### src/rtl/tlp_retry_buf_if.sv
// Handshake bundle for tlp_retry_buf: packer-side words in, link-side words out,
// link ack/nack feedback and status flags.
interface tlp_retry_buf_if;
    logic [31:0] in_data;
    logic        in_valid;
    logic        in_last;
    logic        in_ready;
    logic [31:0] out_data;
    logic        out_valid;
    logic        out_last;
    logic        out_ready;
    logic        ack;
    logic        nack;
    logic [3:0]  outstanding;
    logic        replay;
    logic        proto_err;
    logic        link_down;

    modport slave (
        input  in_data, in_valid, in_last, out_ready, ack, nack,
        output in_ready, out_data, out_valid, out_last, outstanding, replay, proto_err, link_down
    );

    modport master (
        output in_data, in_valid, in_last, out_ready, ack, nack,
        input  in_ready, out_data, out_valid, out_last, outstanding, replay, proto_err, link_down
    );
endinterface

### src/rtl/tlp_retry_buf.sv
// Store-and-forward TLP retry buffer: holds sent TLPs until acked, replays from the oldest on nack.
// Optional macro TLP_RETRY_LIMIT_EN: the 4th consecutive nack latches link_down until reset.
module tlp_retry_buf #(
    parameter int DEPTH_LOG2 = 6,
    parameter int MAX_TLP    = 8
) (
    input  logic           clk,
    input  logic           rst_n,
    tlp_retry_buf_if.slave bus
);
    localparam int DEPTH = 1 << DEPTH_LOG2;
    localparam int PW    = DEPTH_LOG2 + 1;
    localparam int FW    = (MAX_TLP > 1) ? $clog2(MAX_TLP) : 1;
    localparam int CW    = $clog2(MAX_TLP + 1);

    typedef enum logic [1:0] {IDLE, XMIT, DRAIN} state_e;

    logic [32:0]   mem [DEPTH];
    logic [PW-1:0] len_q [MAX_TLP];
    logic [PW-1:0] wr_ptr_q, cmt_ptr_q, snd_ptr_q, ack_ptr_q;
    logic [PW-1:0] wr_ptr_d, cmt_ptr_d, snd_ptr_d, ack_ptr_d;
    logic [PW-1:0] in_len_q, in_len_d;
    logic [FW-1:0] head_q, tail_q;
    logic [CW-1:0] tlp_cnt_q, tlp_cnt_d;
    logic [CW-1:0] sent_cnt_q, sent_cnt_d;
    logic [CW-1:0] snd_idx_q, snd_idx_d;
    logic          in_mid_q, in_mid_d, snd_mid_q, snd_mid_d;
    logic          replay_q, perr_q;
    state_e        state_q;

    logic          link_down, in_ready, out_valid, rd_last;
    logic          in_hs, commit, out_hs, last_hs;
    logic          ack_eff, nack_eff, rewind, drain_go, perr_set;
    logic [CW-1:0] sent_after_ack;
    logic [32:0]   rd_word;

    function automatic logic [FW-1:0] nxt(input logic [FW-1:0] p);
        return (p == FW'(MAX_TLP - 1)) ? '0 : p + FW'(1);
    endfunction

    // in_ready only looks at registered pointers, so words freed by an ack are usable next cycle
    assign in_ready  = !rst_n && ((wr_ptr_q - ack_ptr_q) != PW'(DEPTH))
                       && (in_mid_q || (tlp_cnt_q < CW'(MAX_TLP))) && !link_down;
    assign out_valid = (snd_ptr_q != cmt_ptr_q) && !link_down;
    assign rd_word   = mem[snd_ptr_q[PW-2:0]];
    assign rd_last   = rd_word[32];

    assign bus.in_ready    = in_ready;
    assign bus.out_valid   = out_valid;
    assign bus.out_data    = out_valid ? rd_word[31:0] : 32'h0;
    assign bus.out_last    = out_valid && rd_last;
    assign bus.outstanding = 4'(tlp_cnt_q) + 4'(in_mid_q);
    assign bus.replay      = replay_q;
    assign bus.proto_err   = perr_q;
    assign bus.link_down   = link_down;

    // sent_cnt counts TLPs whose out_last went out at least once; snd_idx is the
    // position of the TLP being sent relative to the oldest held one
    always_comb begin
        in_hs          = bus.in_valid && in_ready;
        commit         = in_hs && bus.in_last;
        out_hs         = out_valid && bus.out_ready;
        last_hs        = out_hs && rd_last;
        ack_eff        = bus.ack && (sent_cnt_q != '0);
        sent_after_ack = sent_cnt_q - CW'(ack_eff);
        nack_eff       = bus.nack && (sent_after_ack != '0) && (state_q != DRAIN);
        perr_set       = (sent_cnt_q == '0) && (bus.ack || bus.nack);
        rewind         = (nack_eff && (!snd_mid_q || last_hs)) || ((state_q == DRAIN) && last_hs);
        drain_go       = nack_eff && snd_mid_q && !last_hs;

        wr_ptr_d   = wr_ptr_q + PW'(in_hs);
        cmt_ptr_d  = commit ? wr_ptr_d : cmt_ptr_q;
        in_len_d   = commit ? '0 : in_len_q + PW'(in_hs);
        in_mid_d   = in_hs ? !bus.in_last : in_mid_q;
        ack_ptr_d  = ack_ptr_q + (ack_eff ? len_q[head_q] : '0);
        tlp_cnt_d  = tlp_cnt_q + CW'(commit) - CW'(ack_eff);
        sent_cnt_d = sent_after_ack + CW'(last_hs && (snd_idx_q == sent_cnt_q));
        snd_idx_d  = snd_idx_q - CW'(ack_eff && (snd_idx_q != '0)) + CW'(last_hs);
        snd_ptr_d  = snd_ptr_q + PW'(out_hs);
        snd_mid_d  = out_hs ? !rd_last : snd_mid_q;
        if (rewind) begin
            snd_ptr_d = ack_ptr_d;
            snd_idx_d = '0;
            snd_mid_d = 1'b0;
        end
    end

    always_ff @(posedge clk or posedge rst_n) begin
        if (rst_n) begin
            wr_ptr_q   <= '0;
            cmt_ptr_q  <= '0;
            snd_ptr_q  <= '0;
            ack_ptr_q  <= '0;
            in_len_q   <= '0;
            head_q     <= '0;
            tail_q     <= '0;
            tlp_cnt_q  <= '0;
            sent_cnt_q <= '0;
            snd_idx_q  <= '0;
            in_mid_q   <= 1'b0;
            snd_mid_q  <= 1'b0;
            replay_q   <= 1'b0;
            perr_q     <= 1'b0;
            state_q    <= IDLE;
            for (int i = 0; i < MAX_TLP; i++) len_q[i] <= '0;
        end else begin
            wr_ptr_q   <= wr_ptr_d;
            cmt_ptr_q  <= cmt_ptr_d;
            snd_ptr_q  <= snd_ptr_d;
            ack_ptr_q  <= ack_ptr_d;
            in_len_q   <= in_len_d;
            tlp_cnt_q  <= tlp_cnt_d;
            sent_cnt_q <= sent_cnt_d;
            snd_idx_q  <= snd_idx_d;
            in_mid_q   <= in_mid_d;
            snd_mid_q  <= snd_mid_d;
            replay_q   <= rewind;
            if (perr_set) perr_q <= 1'b1;
            if (commit) begin
                len_q[tail_q] <= in_len_q + PW'(1);
                tail_q        <= nxt(tail_q);
            end
            if (ack_eff) head_q <= nxt(head_q);
            if (drain_go) state_q <= DRAIN;
            else begin
                case (state_q)
                    IDLE:    if (snd_ptr_q != cmt_ptr_q) state_q <= XMIT;
                    XMIT:    if ((snd_ptr_d == cmt_ptr_d) && !snd_mid_d) state_q <= IDLE;
                    DRAIN:   if (last_hs) state_q <= XMIT;
                    default: state_q <= IDLE;
                endcase
            end
        end
    end

    always_ff @(posedge clk) begin
        if (in_hs) mem[wr_ptr_q[PW-2:0]] <= {bus.in_last, bus.in_data};
    end

`ifdef TLP_RETRY_LIMIT_EN
    logic [1:0] nack_cnt_q;
    logic       link_down_q;

    // ack in the same cycle as a nack restarts the run at one
    always_ff @(posedge clk or posedge rst_n) begin
        if (rst_n) begin
            nack_cnt_q  <= '0;
            link_down_q <= 1'b0;
        end else if (nack_eff) begin
            nack_cnt_q <= ack_eff ? 2'd1 : nack_cnt_q + 2'd1;
            if (!ack_eff && (nack_cnt_q == 2'd3)) link_down_q <= 1'b1;
        end else if (ack_eff) begin
            nack_cnt_q <= '0;
        end
    end
    assign link_down = link_down_q;
`else
    assign link_down = 1'b0;
`endif

endmodule

### src/flat_wrapper.sv
// flat-port wrapper written by rule: the top's interface ports become plain ports
module tlp_retry_buf_flat 
#(
    parameter int DEPTH_LOG2 = 6,
    parameter int MAX_TLP    = 8
)
  (clk, rst_n, bus_in_data, bus_in_valid, bus_in_last, bus_out_ready, bus_ack, bus_nack, bus_in_ready, bus_out_data, bus_out_valid, bus_out_last, bus_outstanding, bus_replay, bus_proto_err, bus_link_down);
  tlp_retry_buf_if bus_i ();
  input  logic clk;
  input  logic rst_n;
  input wire logic [$bits(bus_i.in_data)-1:0] bus_in_data;
  input wire logic [$bits(bus_i.in_valid)-1:0] bus_in_valid;
  input wire logic [$bits(bus_i.in_last)-1:0] bus_in_last;
  input wire logic [$bits(bus_i.out_ready)-1:0] bus_out_ready;
  input wire logic [$bits(bus_i.ack)-1:0] bus_ack;
  input wire logic [$bits(bus_i.nack)-1:0] bus_nack;
  output wire logic [$bits(bus_i.in_ready)-1:0] bus_in_ready;
  output wire logic [$bits(bus_i.out_data)-1:0] bus_out_data;
  output wire logic [$bits(bus_i.out_valid)-1:0] bus_out_valid;
  output wire logic [$bits(bus_i.out_last)-1:0] bus_out_last;
  output wire logic [$bits(bus_i.outstanding)-1:0] bus_outstanding;
  output wire logic [$bits(bus_i.replay)-1:0] bus_replay;
  output wire logic [$bits(bus_i.proto_err)-1:0] bus_proto_err;
  output wire logic [$bits(bus_i.link_down)-1:0] bus_link_down;
  assign bus_i.in_data = bus_in_data;
  assign bus_i.in_valid = bus_in_valid;
  assign bus_i.in_last = bus_in_last;
  assign bus_i.out_ready = bus_out_ready;
  assign bus_i.ack = bus_ack;
  assign bus_i.nack = bus_nack;
  assign bus_in_ready = bus_i.in_ready;
  assign bus_out_data = bus_i.out_data;
  assign bus_out_valid = bus_i.out_valid;
  assign bus_out_last = bus_i.out_last;
  assign bus_outstanding = bus_i.outstanding;
  assign bus_replay = bus_i.replay;
  assign bus_proto_err = bus_i.proto_err;
  assign bus_link_down = bus_i.link_down;
  tlp_retry_buf #(.DEPTH_LOG2(DEPTH_LOG2), .MAX_TLP(MAX_TLP)) u_core (.clk(clk), .rst_n(rst_n), .bus(bus_i));
endmodule
### config.mk
export PLATFORM = asap7
export DESIGN_NAME = tlp_retry_buf_flat
export DESIGN_NICKNAME = d
export VERILOG_FILES = /design/src/rtl/tlp_retry_buf_if.sv /design/src/rtl/tlp_retry_buf.sv /design/src/flat_wrapper.sv
export SDC_FILE = /design/constraint.sdc
export NUM_CORES = 2
export LEC_CHECK = 0
export ABC_CLOCK_PERIOD_IN_PS = 2330
export BUFFER_PORTS_ARGS = -buffer_cell BUFx2_ASAP7_75t_R
export CAP_MARGIN = 30
export CORE_MARGIN = 1
export CORE_UTILIZATION = 68
export CORNER = TC
export CTS_BUF_LIST = BUFx16f_ASAP7_75t_R
export CTS_CLUSTER_DIAMETER = 5
export DETAILED_ROUTE_END_ITERATION = 7
export GPL_TIMING_DRIVEN = 0
export PLACE_DENSITY = 0.94
export SYNTH_ARGS = -nofsm -noshare
export SYNTH_HDL_FRONTEND = slang
export SYNTH_SLANG_ARGS = --single-unit
### constraint.sdc
# times in ps, capacitances in fF
create_clock -name clk -period 2330 [get_ports clk]
set_input_delay 116.5 -clock clk [delete_from_list [all_inputs] [get_ports clk]]
set_output_delay 116.5 -clock clk [all_outputs]
set_load 2 [all_outputs]
==> flow_metrics.py <==
metrics = {
    "routing": {
        "via_per_inst": 9.09,
        "ant_nets": 0,
        "wl_per_cell_um": 3.56,
        "firstDrtPassIters": 6,
        "route.detailed.drc": 0,
        "num_vias": 119000,
        "drt_iter0_markers": 3363,
        "routed_wl_um": 46600,
    },
    "power_and_ir_drop": {
        "power.switching_uw": 2240,
        "sw_frac_of_total_pct": 35.8,
        "combPwrFrac_pct": 42.2,
        "ir_drop_mv": 1.81,
        "seqPwrFrac_pct": 36.0,
        "clock_power_share_pct": 21.8,
        "internal-power_uw": 4020,
        "p_leak_uw": 1.54,
        "powerDensity_nw_per_um2": 3800,
    },
    "sta": {
        "final.min_clock_period_ps": 862,
        "finClkSkew_ps": 24.5,
        "tns_ps": 0,
        "relSlewSlack_pct": 41.3,
        "period_share_pct": 37.0,
        "tightest_slew_ps": 188,
        "setup_viol": 0,
        "maxSlewViolCount": 0,
        "rsz0062_at_grt": "false",
        "timing_hold_violations_final": 0,
        "timing.fmax_mhz": 1160,
    },
    "run_status": {
        "outcome": "completed",
    },
    "synth": {
        "yosys_warnings": 1,
        "synthAdderAreaFrac_pct": 0.0944,
        "synth_area_leaders": "DFFHQNx1 (41%), AO21x1 (24%), NOR2x1 (12%)",
        "synth_compound_area_share_pct": 27.0,
        "synth_comb_area_leader": "compound AO/OA/AOI/OAI gates",
        "syn_avg_cell_area_um2": 0.125,
        "synth_xor_area_share_pct": 0.587,
        "synthArstFlopShare_pct": 5.16,
        "synth_cells": 12100,
        "synth_top_area_share_pct": 40.7,
        "yosys.area_share.simple_pct": 22.3,
        "synth_ff_type": "DFFHQNx1",
        "synth_cell_type_count": 42,
        "synth_seq_cells": 2227,
        "synth_area_um2": 1510,
        "yosys.area.top_type": "DFFHQNx1",
        "yosysSeqAreaShare_pct": 43.6,
    },
    "layout": {
        "drive_above_1_share_pct": 25.0,
        "syn2layout_area_growth_pct": 8.88,
        "multi_input_area_um2": 756,
        "stdcell_area_um2": 1650,
        "nFillCells": 8863,
        "seqCellArea_um2": 659,
        "final_nets": 12500,
        "antenna_cells": 0,
        "post-route-util_pct": 74.4,
    },
    "floorplan": {
        "initial_core_util_pct": 68.3,
        "die_w_um": 49.2,
        "ioPinCount": 81,
        "core-area_um2": 2210,
        "rows": 174,
        "fp.dieArea_um2": 2420,
        "die_h_um": 49.2,
    },
    "placement": {
        "dp.final_hpwl_um": 34100,
        "place.gp.congestion": 0.722,
        "io_buffers": 46,
        "dpl_cell_area_um2": 1540,
    },
    "critical_path": {
        "critical_path.max_fanout": 10,
        "r2r_end": "u_core.state_q[0]",
        "r2r_start": "u_core.head_q[0]",
        "worstPathArrival_ps": 745,
        "critPathRequiredTime_ps": 2214,
        "crit_path_start_kind": "flip-flop",
        "crit_end": "bus_out_data[28]",
        "ff2ff_path_depth": 21,
        "endpoint_kind": "primary output",
        "worstSetupStartpoint": "u_core.snd_ptr_q[0]",
        "reg2reg_slack_ps": 1588,
        "crit_type": "flip-flop to primary output",
    },
    "clock_network": {
        "postCtsSetupBuffers": 0,
        "root_buffer": "BUFx16f",
        "insertion_delay_ps": 127,
        "clock_sinks": 2227,
        "ctsResizeCount": 0,
        "htreeDepth": 4,
        "cts_tree": "done",
        "clk_pin_slew_ps": 16,
        "clk_path_buf_depth": 3,
        "ctsHoldBuffers": 0,
        "cts_buffers": 223,
    },
    "hold_path": {
        "hold_path.class": "input pin to async pin",
    },
    "global_route": {
        "grt_max_degree": 46,
        "grt_pass1_wl_um": 65000,
        "grt_pass1_vias": 104000,
        "gr-usage-all-layers_pct": 22.1,
        "gr-total-overflow": 0,
    },
    "run": {
        "drv_cap": 0,
    },
}
[synthesized netlist by cell type (16+ instances only)]
cell,count
AO21x1,4075
DFFHQNx1,2112
NOR2x1,2050
BUFx2,1142
AND2x2,1031
NAND2x1,363
OA21x2,241
AND3x1,210
INVx1,200
OA211x2,155
OR3x1,134
DFFASRHQNx1,115
BUFx3,48
XNOR2x2,35
OAI21x1,28
OR2x2,24
XOR2x2,16
[worst min-delay path by stage]
stage                  startpoint                   to  slack (ps)
3_5_place_dp   u_core.in_len_q[6]   u_core.in_len_q[6]          61
6_report                    rst_n  u_core.snd_ptr_q[1]          11
5_1_grt                     rst_n  u_core.snd_ptr_q[1]          13
2_1_floorplan  u_core.in_len_q[6]   u_core.in_len_q[6]          59
4_1_cts                     rst_n  u_core.snd_ptr_q[1]           5
3_3_place_gp   u_core.in_len_q[6]   u_core.in_len_q[6]          60
[layer usage]
metal  share of wire (%)  routed length (um)  vias to the layer above  GRT usage, %
M7                 0.081                  38                        -         0.139
M6                  0.71                 329                       20         0.223
M5                   7.5                3480                      326          9.92
M4                    22               10300                     2344          13.0
M3                    45               20800                    13700          42.2
M2                    25               11700                    61800          44.4
M1                     -                   -                    40800             -
[critical path, cell delays in order (launching register included)]
cell and delay (ps):
DFFASRHQNx1 67, BUFx6f 33, BUFx4f 36, BUFx2 54, BUFx2 57, BUFx2 52, BUFx2 49, BUFx2 47
OA211x2 39, OR3x1 29, AO21x1 32, OA21x2 24, AO21x1 24, OA211x2 40, BUFx2 27
[final cells by class]
type / instances / share of cell area [%]
tie cells: 116 / 0.308
repair buffers: 48 / 0.250
plain buffers: 1200 / 5.39
well taps: 436 / 0.772
clock buffers: 247 / 4.81
flip-flops and latches: 2227 / 40.0
multi-input cells: 8445 / 45.9
clock inverters: 176 / 2.02
inverters: 202 / 0.541
[metrics by stage]
| step | worst slack, ps | hold slack (ps) | total power [uW] | instances |
|---|---|---|---|---|
| CTS | 1485 | 4.84 | 6150 | 13100 |
| floorplan | 1490 | 58.6 | 4320 | 12200 |
| detailed placement | 1610 | 61.1 | 4800 | 12700 |
| global placement | 1384 | 59.8 | 4760 | 12700 |
| finish | 1468 | 10.8 | 6260 | 13100 |
| global route | 1471 | 13.5 | 6330 | 13100 |
[flip-flops by register name, summed over array words and instances (netlist names), 2 cells and up]
name / cells
u_core.in_len_q: 7
u_core.snd_ptr_q: 7
u_core.state_q: 2
u_core.tail_q: 3
u_core.ack_ptr_q: 7
u_core.tlp_cnt_q: 4
u_core.cmt_ptr_q: 7
u_core.wr_ptr_q: 7
u_core.mem: 2112
u_core.snd_idx_q: 4
u_core.head_q: 3
u_core.sent_cnt_q: 4
u_core.len_q: 56
[cell usage in the layout, fill, tap and decap left out, types with 9 or more instances in the layout]
cell type / instances
XOR2x2: 16
INVx5: 13
AND3x1: 210
OA21x2: 241
INVx8: 12
AND5x1: 9
NOR2x1: 2050
INVx6: 22
CKINVDCx10: 10
DFFHQNx1: 2112
BUFx16f: 248
OA211x2: 155
OAI21x1: 28
DFFASRHQNx1: 115
TIEHIx1: 115
OR2x2: 24
AND4x1: 9
AOI211x1: 9
AND2x2: 1031
BUFx3: 48
BUFx2: 1188
AO21x1: 4075
OR4x1: 14
INVx2: 35
INVx1: 215
XNOR2x2: 35
CKINVDCx5p33: 14
NAND2x1: 363
OR3x1: 134
CKINVDCx6p67: 11
INVx3: 17
[logic make-up (layout without fill, tap and decap cells)]
logic type / Yosys count / after routing
AND/OR/NAND/NOR: 3848 / 3848
other: 2 / 116
XOR/XNOR: 55 / 55
buffers and inverters: 1402 / 1873
adder cells (fa/ha/maj): 7 / 7
flip-flops: 2227 / 2227
AO/OA/AOI/OAI: 4535 / 4535
[power by group through the flow]
stage	Clock [uW]	Combinational, uW	Sequential, uW
after floorplan	0	2080	2230
after global placement	0	2500	2260
after detailed placement	0	2530	2270
after CTS	1350	2560	2250
after global routing	1390	2670	2270
final	1370	2640	2250
(Power assumes the default switching activity.)
